File: src/rtl/pulse_deserializer8.sv
// pulse_deserializer8
//   Receive-side partner of the 8-bit load-then-shift pulse generator.
//   After a START strobe in IDLE, samples WIDTH bits of SIN on successive
//   rising edges of CLK and assembles them into a parallel word. The word
//   is offered on OUT with a VALID/ACK handshake. MATCH reports whether the
//   accepted word equalled PATTERN. OVERRUN is a sticky flag: it is set when
//   a completed frame had to be dropped because the previous word was still
//   waiting for ACK.
//
// Parameters
//   WIDTH      bits per frame, width of OUT/PATTERN (>= 2)
//   MSB_FIRST  1: first bit received lands in OUT[WIDTH-1]; 0: lands in OUT[0]
//
// Ports
//   CLK      in   system clock, rising edge
//   RESET    in   asynchronous, active-high reset
//   SIN      in   serial data, sampled while BUSY
//   START    in   frame start strobe, honoured only in IDLE
//   PATTERN  in   compare word, sampled on the frame-completion edge
//   OUT      out  last accepted word (registered)
//   VALID    out  OUT holds an unacknowledged word
//   ACK      in   consumer takes OUT on a rising edge while VALID=1
//   BUSY     out  frame capture in progress
//   MATCH    out  accepted word equalled PATTERN (qualified by VALID)
//   OVERRUN  out  sticky: a completed frame was dropped

module pulse_deserializer8 #(
  parameter int WIDTH     = 8,
  parameter bit MSB_FIRST = 1'b1
) (
  input  logic             CLK,
  input  logic             RESET,
  input  logic             SIN,
  input  logic             START,
  input  logic [WIDTH-1:0] PATTERN,
  output logic [WIDTH-1:0] OUT,
  output logic             VALID,
  input  logic             ACK,
  output logic             BUSY,
  output logic             MATCH,
  output logic             OVERRUN
);

  localparam int CW = (WIDTH > 2) ? $clog2(WIDTH) : 1;
  localparam logic [CW-1:0] LAST = CW'(WIDTH - 1);

  typedef enum logic {
    ST_IDLE  = 1'b0,
    ST_SHIFT = 1'b1
  } state_t;

  state_t           state_q;
  logic [CW-1:0]    cnt_q;
  logic [WIDTH-1:0] shift_q;
  logic [WIDTH-1:0] out_q;
  logic             valid_q;
  logic             match_q;
  logic             overrun_q;

  logic [WIDTH-1:0] shift_d;
  logic             frame_done;
  logic             space_ok;

  // Shift register contents after sampling SIN on this edge. On the
  // completion edge this is the full word, including the final bit.
  always_comb begin
    shift_d = shift_q;
    if (MSB_FIRST) begin
      shift_d = {shift_q[WIDTH-2:0], SIN};
    end else begin
      shift_d = {SIN, shift_q[WIDTH-1:1]};
    end
  end

  assign frame_done = (state_q == ST_SHIFT) && (cnt_q == LAST);
  // An ACK on the completion edge frees the output slot in the same cycle.
  assign space_ok   = !valid_q || ACK;

  always_ff @(posedge CLK or posedge RESET) begin
    if (RESET) begin
      state_q   <= ST_IDLE;
      cnt_q     <= '0;
      shift_q   <= '0;
      out_q     <= '0;
      valid_q   <= 1'b0;
      match_q   <= 1'b0;
      overrun_q <= 1'b0;
    end else begin
      case (state_q)
        ST_IDLE: begin
          // No data is sampled on the START edge itself.
          if (START) begin
            state_q <= ST_SHIFT;
            cnt_q   <= '0;
          end
        end
        ST_SHIFT: begin
          // START is deliberately ignored for the whole frame.
          shift_q <= shift_d;
          if (cnt_q == LAST) begin
            state_q <= ST_IDLE;
            cnt_q   <= '0;
          end else begin
            cnt_q <= cnt_q + 1'b1;
          end
        end
        default: begin
          state_q <= ST_IDLE;
          cnt_q   <= '0;
        end
      endcase

      if (frame_done) begin
        if (space_ok) begin
          out_q   <= shift_d;
          valid_q <= 1'b1;
          match_q <= (shift_d == PATTERN);
        end else begin
          // Previous word still pending: drop the new one, keep OUT intact.
          overrun_q <= 1'b1;
        end
      end else if (valid_q && ACK) begin
        valid_q <= 1'b0;
        match_q <= 1'b0;
      end
    end
  end

  assign OUT     = out_q;
  assign VALID   = valid_q;
  assign MATCH   = match_q;
  assign OVERRUN = overrun_q;
  assign BUSY    = (state_q == ST_SHIFT);

endmodule

File: config.mk
export PLATFORM = ihp-sg13g2
export DESIGN_NAME = pulse_deserializer8
export DESIGN_NICKNAME = d
export VERILOG_FILES = /design/src/rtl/pulse_deserializer8.sv
export SDC_FILE = /design/constraint.sdc
export NUM_CORES = 1
export LEC_CHECK = 0
export ABC_AREA = 1
export BUFFER_PORTS_ARGS = -buffer_cell sg13g2_buf_2
export CORE_ASPECT_RATIO = 0.9
export CORE_MARGIN = 22
export CORE_UTILIZATION = 25
export CTS_CLUSTER_SIZE = 8
export DETAILED_ROUTE_END_ITERATION = 7
export GPL_TIMING_DRIVEN = 1
export PLACE_DENSITY_LB_ADDON = 0.05
export SLEW_MARGIN = 10
export SYNTH_ARGS = -nofsm -noshare
export SYNTH_HDL_FRONTEND = slang
export SYNTH_SLANG_ARGS = --single-unit
File: constraint.sdc
create_clock -name CLK -period 1.1 [get_ports CLK]
set_input_delay 0 -clock CLK [delete_from_list [all_inputs] [get_ports CLK]]
set_output_delay 0 -clock CLK [all_outputs]
set_load 0.03 [all_outputs]
==> reports/results.ini, run 1 <==
[layout]
finalNonFillerCells=132
diodes=0
fin_nets=145
area_growth_pct=17.0
utilization_pct=29.6
drive_above_1_share_pct=27.3

[logic_synthesis]
synth_top_cell_area_share_pct=60.5
yosysWarnings=1
synth_comb_area_leader=simple AND/OR/NAND/NOR gates
synth-xor-area-share_pct=6.52
ys_ff_latch=22
postSynthCellCount=97
synth-simple-area-share_pct=16.4
syn_area_mm2=0.00178
ys_types=18
synth_compound_area_share_pct=8.76
synth_top_area_cell=dfrbpq_1
synth_area_per_cell_um2=18.4
muxShareOfSynthArea_pct=2.04
ys_seq_area_share_pct=60.5
synthesis.nets=110
synthTopCellsByArea=dfrbpq_1 (60%), nand2_1 (9.0%), o21ai_1 (7.1%)

[setup_path]
crit_fanout=8
start_kind=flip-flop
startpoint=BUSY
end_kind=flip-flop
r2r_start=BUSY
crit_arrival_ns=0.95
worst_ep_required_time_ns=1.16
critical_path_class=flip-flop to flip-flop

[sta]
slew_headroom_pct=90.4
slew_viol_final=0
fin_setup_tns_ns=0
max_freq_mhz=1130
finalHoldViolCount=0
finalCriticalPeriod_ns=0.886
drv_fanout=0
finalCritPeriodShare_pct=80.6
whs_ns=0.0175
finalSetupViolCount=0
rsz0062_at_grt=false
tightest_slew_ns=0.241
fin_worst_skew_ns=0.00261

[placement]
io_buffers=24
hpwl_um=2590
place_inst=125
gp_congestion=0.474

[drt]
drtIter0Drc=11
ant_nets=0
num_vias=710
viasPerCell=5.38
drt_pass1_iterations=3
wl_metal4_um=0
dr_wl_metal3_um=1610
routed_wl_um=3250
drcViolationCount=0
wl_metal2_um=1650
post_drt_wl_per_cell_um=24.6

[worst_hold_path]
hp-class=input pin to flip-flop
hp-start=SIN

[outcome]
status=complete, no violations

[clocking]
htreeDepth=2
cts_max_path_buffers=2
clk_pin_slew_ns=0.04
cts_resized=0
cts_buffers=5
cts_setup_buffers=0
cts_tree=built
clock_sinks=22
hold_buffers=0
clkLatencyLatePin_ns=0.19
cts-root-buf=buf_4

[die]
core_area_mm2=0.00705
die_w_um=133
start_util_pct=25.3
rows=21
ios=25
dieArea_mm2=0.0165
die_h_um=124
n_tap_cell=0

[global_route]
grt_max_degree=9
grt_busiest_layer=Metal2
grt_pass1_wl_um=5120
metal3_usage_pct=5.31
grt-ovfl-total=0
grt_pass1_vias=793
metal2_usage_pct=6.54
antenna_found_initial=0
grt_usage_pct=2.93
grt_use_metal4_pct=0

[pwr]
power_leakage_nw=315
power_mw=2.80
powerDensity_mw_per_mm2=1340
peakVddDrop_v=0.00932

[flow_run]
maxCapViolations=0

[sequential cells by signal (all words and copies together) (netlist names)]
| signal | flops |
|---|---|
| shift_q | 7 |
| BUSY | 1 |
| MATCH | 1 |
| OUT | 8 |
| VALID | 1 |
| cnt_q | 3 |
| OVERRUN | 1 |
[report_power, final]
group / internal [mW] / switching, mW / total [mW]
Combinational: 0.305 / 0.451 / 0.756
Sequential: 1.54 / 0.154 / 1.70
Clock: 0.173 / 0.172 / 0.345
Total: 2.02 / 0.776 / 2.80
[final cells by class]
cell class,count,area [µm²]
Clock buffer,5,72.6
Clock inverter,2,10.9
Fill cell,496,4960
Inverter,9,49.0
Multi-Input combinational cell,63,601
Sequential cell,22,1080
Timing Repair Buffer,31,274
[cells by family (layout without fill, tap and decap cells)]
logic type                after synthesis  in the layout
muxes                                   2              2
AOI/OAI and AO/OA                      17             17
and+or+nand+nor                        36             36
xor gates and xnor gates                8              8
DFF                                    22             22
buffers and inverters                  12             47
[metal layers]
layer	vias to the layer above	part of all wire [%]
Metal3	0	49
Metal2	310	51
Metal4	0	0
Metal5	-	0
Metal1	400	-
[cells in the mapped netlist]
master / count
a21oi_1: 2
a22oi_1: 1
buf_1: 1
buf_8: 2
dfrbpq_1: 22
inv_1: 9
mux2_1: 2
nand2_1: 22
nand2_2: 2
nand2b_1: 3
nand3_1: 1
nor2_1: 4
nor2_2: 1
nor3_1: 2
nor3_2: 1
o21ai_1: 14
xnor2_1: 6
xor2_1: 2
[critical path: stages, from the launching register on]
cell and delay (ns):
dfrbpq_1 0.26, nand2_2 0.07, nor2_2 0.06, nand2_2 0.13, buf_2 0.15, o21ai_1 0.09
[placed cells by master, fill, tap and decap left out, drive strengths merged]
master	n
a21oi	2
a22oi	1
buf	36
dfrbpq	22
inv	11
mux2	2
nand2	24
nand2b	3
nand3	1
nor2	5
nor3	3
o21ai	14
xnor2	6
xor2	2
[worst paths after layout]
check	slack (ns)	endpoint	cells after the start
worst max-delay path	0.21	OUT[5]	5
worst min-delay path	0.02	shift_q[0]	3
worst min register to register	0.28	OVERRUN	1
worst max register to register	0.21	OUT[5]	5
max in group asynchronous	0.62	shift_q[1]	3
min in group asynchronous	0.17	OUT[5]	2
[per-stage QoR]
| step | setup slack [ns] | instance area, µm² |
|---|---|---|
| floorplan | 0.148 | 1780 |
| global placement | 0.219 | 2000 |
| detailed placement | 0.205 | 2000 |
| CTS | 0.198 | 2080 |
| global route | 0.106 | 2080 |
| finish | 0.214 | 2080 |
No activity file was read; power rests on OpenSTA's default activity.
==> run 2: changes to the inputs <==
ABC_AREA = 0   (was 1)
clock period = 0.9 ns   (was 1.1 ns; I/O delays follow)
==> reports/results.ini, run 2 <==
[placement]
gp_congestion=0.500  ; was 0.474
placed_area_mm2=0.00210  ; was 0.00200 mm²
pre_cts_slack_ns=0.0525  ; was 0.205 ns
hpwl_um=2510  ; was 2590 µm
io_buffers=24  ; unchanged

[logic_synthesis]
synth_most_common_cell=dfrbpq_1
ys.flop_type=dfrbpq_1  ; unchanged
synthesis.nets=87  ; was 110
postSynthCellCount=74  ; was 97
synth_top_cell_area_share_pct=61.9  ; was 60.5%
synth_comb_area_leader=multiplexers  ; was simple AND/OR/NAND/NOR gates
ys_seq_area_share_pct=61.9  ; was 60.5%
ys_types=14  ; was 18
yosysWarnings=1  ; unchanged
ys_ff_latch=22  ; unchanged
synth_area_per_cell_um2=23.5  ; was 18.4 µm²
synth_compound_area_share_pct=3.13  ; was 8.76%
synth-simple-area-share_pct=8.24  ; was 16.4%
syn_area_mm2=0.00174  ; was 0.00178 mm²
synth_top_cells_by_count=dfrbpq_1 (22), mux2_1 (15), xor2_1 (9), nand2_1 (6), o21ai_1 (6)  ; was dfrbpq_1 (22), nand2_1 (22), o21ai_1 (14), inv_1 (9), xnor2_1 (6)
synth_top_area_cell=dfrbpq_1  ; unchanged
muxShareOfSynthArea_pct=15.6  ; was 2.04%
synthTopCellsByArea=dfrbpq_1 (62%), mux2_1 (16%), xor2_1 (7.5%)  ; was dfrbpq_1 (60%), nand2_1 (9.0%), o21ai_1 (7.1%)
synth-xor-area-share_pct=8.34  ; was 6.52%

[drt]
num_vias=669  ; was 710
drtIter0Drc=11  ; unchanged
wl_metal4_um=0  ; unchanged
ant_nets=0  ; unchanged
dr_wl_metal3_um=1740  ; was 1610 µm
routed_wl_um=3310  ; was 3250 µm
viasPerCell=5.44  ; was 5.38
topRoutingLayerUsed=Metal3  ; unchanged
wl_metal2_um=1570  ; was 1650 µm
drcViolationCount=0  ; unchanged
post_drt_wl_per_cell_um=26.9  ; was 24.6 µm
drt_pass1_iterations=2  ; was 3

[setup_path]
worstRegToRegCells=4  ; was 5
critical_path_class=flip-flop to flip-flop  ; unchanged
end_kind=flip-flop  ; unchanged
crit_chain=nand4_1 > nor2b_2 > buf_8 > mux2_1  ; was nand2_2 > nor2_2 > nand2_2 > buf_2 > o21ai_1
path_depth=4  ; was 5
start_kind=flip-flop  ; unchanged
cp-endpoint=OUT[2]  ; was OUT[5]
r2r_end=OUT[2]  ; was OUT[5]
crit_buf_inv=1  ; unchanged
crit_fanout=8  ; unchanged
slowest_delay_ns=0.19  ; was 0.26 ns
crit_slowest_cell=dfrbpq_2  ; was dfrbpq_1
crit_arrival_ns=0.92  ; was 0.95 ns
worst_ep_required_time_ns=0.98  ; was 1.16 ns
cp_top_family=simple AND/OR/NAND/NOR gates  ; was flip-flops
startpoint=cnt_q[0]  ; was BUSY
r2r_start=cnt_q[0]  ; was BUSY
ff2ff_setup_slack_ns=0.06  ; was 0.21 ns

[sta]
setup_ws_ns=0.0567  ; was 0.214 ns
finalHoldViolCount=0  ; unchanged
finalCriticalPeriod_ns=0.843  ; was 0.886 ns
slew_headroom_pct=90.9  ; was 90.4%
fin_worst_skew_ns=0.000822  ; was 0.00261 ns
max_freq_mhz=1190  ; was 1130 MHz
finalCritPeriodShare_pct=93.7  ; was 80.6%
finalSetupViolCount=0  ; unchanged
drv_fanout=0  ; unchanged
tightest_slew_ns=0.228  ; was 0.241 ns
slew_viol_final=0  ; unchanged
rsz0062_at_grt=true  ; was false
fin_setup_tns_ns=0  ; unchanged

[layout]
final_common_cell=buf_2  ; unchanged
fillCellCount=453  ; was 496
area_growth_pct=27.6  ; was 17.0%
utilization_pct=33.4  ; was 29.6%
layout_common_cells=buf_2 (25), dfrbpq_1 (20), mux2_1 (15), buf_1 (15), xor2_1 (9)  ; was buf_2 (27), dfrbpq_1 (22), nand2_1 (22), o21ai_1 (14), inv_1 (11)
seqCellArea_mm2=0.00108  ; about the same
multi_input_area_um2=626  ; was 601 µm²
drive_above_1_share_pct=30.1  ; was 27.3%
fin_nets=136  ; was 145
final_area_mm2=0.00222  ; was 0.00208 mm²
diodes=0  ; unchanged
largest_reg_flops=8  ; unchanged

[die]
die_h_um=123  ; was 124 µm
rows=20  ; was 21
start_util_pct=26.2  ; was 25.3%
die_w_um=132  ; was 133 µm
n_tap_cell=0  ; unchanged
ios=25  ; unchanged
core_area_mm2=0.00664  ; was 0.00705 mm²
dieArea_mm2=0.0162  ; was 0.0165 mm²

[pwr]
power_mw=3.78  ; was 2.80 mW
peakVddDrop_v=0.00454  ; was 0.00932 V
powerDensity_mw_per_mm2=1700  ; was 1340 mW/mm²
power_leakage_nw=285  ; was 315 nW

[global_route]
grt_pass1_vias=797  ; was 793
grt_pass1_wl_um=5160  ; was 5120 µm
grt_usage_pct=3.04  ; was 2.93%
grt-ovfl-total=0  ; unchanged
grt_max_degree=9  ; unchanged
antenna_found_initial=0  ; unchanged

[flow_run]
maxCapViolations=0  ; unchanged

[clocking]
cts_max_path_buffers=2  ; unchanged
cts_tree=built  ; unchanged
clock_sinks=22  ; unchanged
htreeDepth=2  ; unchanged
clkLatencyLatePin_ns=0.19  ; about the same
cts_buffers=5  ; unchanged
cts-root-buf=buf_4  ; unchanged
clk_pin_slew_ns=0.04  ; about the same

[worst_hold_path]
hp-class=input pin to flip-flop  ; unchanged

[outcome]
status=complete, no violations  ; unchanged

==> run 2: worst min path at each step <==
stage / from / slack, ns / to / cells after the start
finish: SIN / 0.02 / shift_q[0] / 2
global route: SIN / 0.02 / shift_q[0] / 2
CTS: SIN / 0.01 / shift_q[0] / 2
detailed placement: START / 0.18 / cnt_q[1] / 2
global placement: START / 0.18 / cnt_q[1] / 2
floorplan: START / 0.08 / cnt_q[1] / 1
==> run 2: where the power goes <==
group,total [mW],switching (mW),internal [mW]
clock network,0.435,0.223,0.212
logic,1.29,0.627,0.658
registers,2.06,0.136,1.93
total,3.78,0.986,2.80
==> run 2: area by class of cell <==
type	count	share of cell area, %
clock buffers	5	3.27
multi-input cells	47	28.2
clock inverters	2	0.490
inverters	3	0.735
flip-flops and latches	22	48.7
repair buffers	44	18.6
==> run 2: logic make-up (layout without fill, tap and decap cells) <==
group	count (synthesis)	in the layout
flip-flops	22	22
AND/OR/NAND/NOR	16	16
multiplexers	15	15
XOR/XNOR	10	10
AO/OA/AOI/OAI	6	6
buffers and inverters	5	54
==> run 2: layer usage <==
metal,vias to the layer above,GRT usage (%)
Metal1,365,-
Metal2,304,6.50
Metal3,0,5.70
Metal4,0,0
Metal5,-,0
==> run 2: stage by stage <==
stage | std cells | hold WS [ns]
after floorplan | 74 | 0.0811
after global placement | 114 | 0.176
after detailed placement | 114 | 0.183
after CTS | 122 | 0.0144
after global routing | 123 | 0.0207
final | 123 | 0.0210
==> run 2: repair_timing <==
| action | 4_1_cts | 5_1_grt |
|---|---|---|
| endpoints found under the hold margin | 2 | 0 |
| hold buffers | 1 | 0 |
| setup buffers | 0 | 1 |
| setup endpoints to repair | 0 | 9 |
| resized for setup | 0 | 2 |
==> run 3: changes to the inputs <==
CORE_AREA = 25 25 88 91   (was default)
CORE_ASPECT_RATIO = default   (was 0.9)
CORE_MARGIN = default   (was 22)
CORE_UTILIZATION = default   (was 25)
DIE_AREA = 0 0 113 116   (was default)
==> reports/results.ini, run 3 (synthesis results as in run 2) <==
[die]
die_w_um=113  ; was 132 µm
dieArea_mm2=0.0131  ; was 0.0162 mm²
n_tap_cell=0  ; unchanged
die_h_um=116  ; was 123 µm
core_area_mm2=0.00401  ; was 0.00664 mm²
ios=25  ; unchanged
start_util_pct=43.4  ; was 26.2%
rows=17  ; was 20

[setup_path]
r2r_end=shift_q[5]  ; was OUT[2]
crit_buf_inv=2  ; was 1
slowest_delay_ns=0.20  ; was 0.19 ns
worstRegToRegCells=3  ; was 4
worst_ep_required_time_ns=0.98  ; about the same
start_kind=flip-flop  ; unchanged
r2r_start=BUSY  ; was cnt_q[0]
crit_chain=buf_1 > buf_2 > mux2_1  ; was nand4_1 > nor2b_2 > buf_8 > mux2_1
startpoint=BUSY  ; was cnt_q[0]
path_depth=3  ; was 4
crit_fanout=8  ; unchanged
cp-endpoint=shift_q[5]  ; was OUT[2]
critical_path_class=flip-flop to flip-flop  ; unchanged
ff2ff_setup_slack_ns=0.05  ; was 0.06 ns
cp_top_family=buffers and inverters  ; was simple AND/OR/NAND/NOR gates
crit_slowest_cell=dfrbpq_2  ; unchanged
end_kind=flip-flop  ; unchanged
crit_arrival_ns=0.92  ; about the same

[layout]
finalNonFillerCells=118  ; was 123
diodes=0  ; unchanged
drive_above_1_share_pct=28.0  ; was 30.1%
layout_common_cells=buf_2 (30), dfrbpq_1 (21), mux2_1 (15), buf_1 (12), xor2_1 (9)  ; was buf_2 (25), dfrbpq_1 (20), mux2_1 (15), buf_1 (15), xor2_1 (9)
largest_reg_flops=8  ; unchanged
final_common_cell=buf_2  ; unchanged
fillCellCount=245  ; was 453
area_growth_pct=21.9  ; was 27.6%
seqCellArea_mm2=0.00108  ; about the same
fin_nets=131  ; was 136
multi_input_area_um2=615  ; was 626 µm²

[global_route]
grt_max_degree=9  ; unchanged
grt_pass1_wl_um=4620  ; was 5160 µm
antenna_found_initial=0  ; unchanged
grt-ovfl-total=0  ; unchanged
grt_usage_pct=3.36  ; was 3.04%
grt_pass1_vias=698  ; was 797

[sta]
finalCritPeriodShare_pct=94.1  ; was 93.7%
rsz0062_at_grt=false  ; was true
finalCriticalPeriod_ns=0.846  ; was 0.843 ns
fin_setup_tns_ns=0  ; unchanged
slew_viol_final=0  ; unchanged
slew_headroom_pct=90.6  ; was 90.9%
tightest_slew_ns=0.237  ; was 0.228 ns
finalHoldViolCount=0  ; unchanged
finalSetupViolCount=0  ; unchanged
fin_worst_skew_ns=0.00277  ; was 0.000822 ns
max_freq_mhz=1180  ; was 1190 MHz
drv_fanout=0  ; unchanged

[pwr]
powerDensity_mw_per_mm2=1690  ; was 1700 mW/mm²
peakVddDrop_v=0.0184  ; was 0.00454 V
power_leakage_nw=126  ; was 285 nW

[drt]
routed_wl_um=2990  ; was 3310 µm
num_vias=627  ; was 669
drtIter0Drc=29  ; was 11
ant_nets=0  ; unchanged
post_drt_wl_per_cell_um=25.3  ; was 26.9 µm
viasPerCell=5.31  ; was 5.44
drcViolationCount=0  ; unchanged
drt_pass1_iterations=4  ; was 2

[clocking]
cts_max_path_buffers=2  ; unchanged
clock_sinks=22  ; unchanged
clkLatencyLatePin_ns=0.19  ; about the same
cts_resized=0  ; unchanged
clk_pin_slew_ns=0.07  ; was 0.04 ns
cts-root-buf=buf_2  ; was buf_4
cts_buffers=5  ; unchanged
htreeDepth=2  ; unchanged
cts_tree=built  ; unchanged

[flow_run]
maxCapViolations=0  ; unchanged

[placement]
hpwl_um=2350  ; was 2510 µm
io_buffers=24  ; unchanged
gp_congestion=0.481  ; was 0.500
place_inst=109  ; was 114

[worst_hold_path]
hp-class=input pin to flip-flop  ; unchanged

[outcome]
status=complete, no violations  ; unchanged

-- run 3: cell types whose count changed in the layout (fill, tap and decap cells not counted), sizes merged --
cell  before  now
buf       48   43
-- run 3: area by class of cell --
class	instances	area share (%)
multi-input combinational	47	29.0
timing repair buffer	39	16.7
sequential	22	50.9
inverter	3	0.770
clock inverter	2	0.513
clock buffer	5	2.14
-- run 3: routing by layer --
metal	GRT usage [%]	up-vias	routed length, µm
Metal5	0	-	0
Metal3	6.02	2	1470
Metal1	-	354	-
Metal2	7.52	271	1500
Metal4	0	0	19
-- run 3: timing repair --
action	CTS	global route
setup buffers	0	1
endpoints found under the setup margin	0	2
hold endpoints to repair	2	0
hold buffers	1	0
-- run 3: worst min path at each step --
| stage | endpoint | start | slack, ns | depth (start not counted) |
|---|---|---|---|---|
| floorplan | cnt_q[1] | START | 0.08 | 1 |
| global placement | cnt_q[2] | START | 0.17 | 2 |
| detailed placement | cnt_q[1] | START | 0.17 | 2 |
| CTS | OUT[0] | SIN | 0.01 | 2 |
| global route | OUT[0] | SIN | 0.0009 | 2 |
| finish | OUT[0] | SIN | 0.02 | 2 |
-- run 3: worst reg2reg max path: cells and delay by family, from the launching register on --
family | cells | stage delay (ns)
buffers and inverters | 2 | 0.34
flip-flops | 1 | 0.20
multiplexers | 1 | 0.19
-- run 3: report_power, final --
| group | internal (mW) | switching [mW] |
|---|---|---|
| clock | 0.118 | 0.201 |
| combinational | 0.619 | 0.580 |
| sequential | 1.91 | 0.163 |
-- run 3: metrics by stage --
step | util (%) | total power, mW | hold slack, ns | area [µm²] | setup WS [ns]
after floorplan | - | 2.91 | 0.0811 | 1740 | -0.0202
after global placement | 50.9 | 3.30 | 0.172 | 2040 | 0.0718
after detailed placement | 50.9 | 3.32 | 0.168 | 2040 | 0.0545
after CTS | 52.7 | 3.64 | 0.00996 | 2110 | 0.0337
after global routing | 52.9 | 3.79 | 0.000886 | 2120 | 0.00726
final | 52.9 | 3.59 | 0.0220 | 2120 | 0.0535
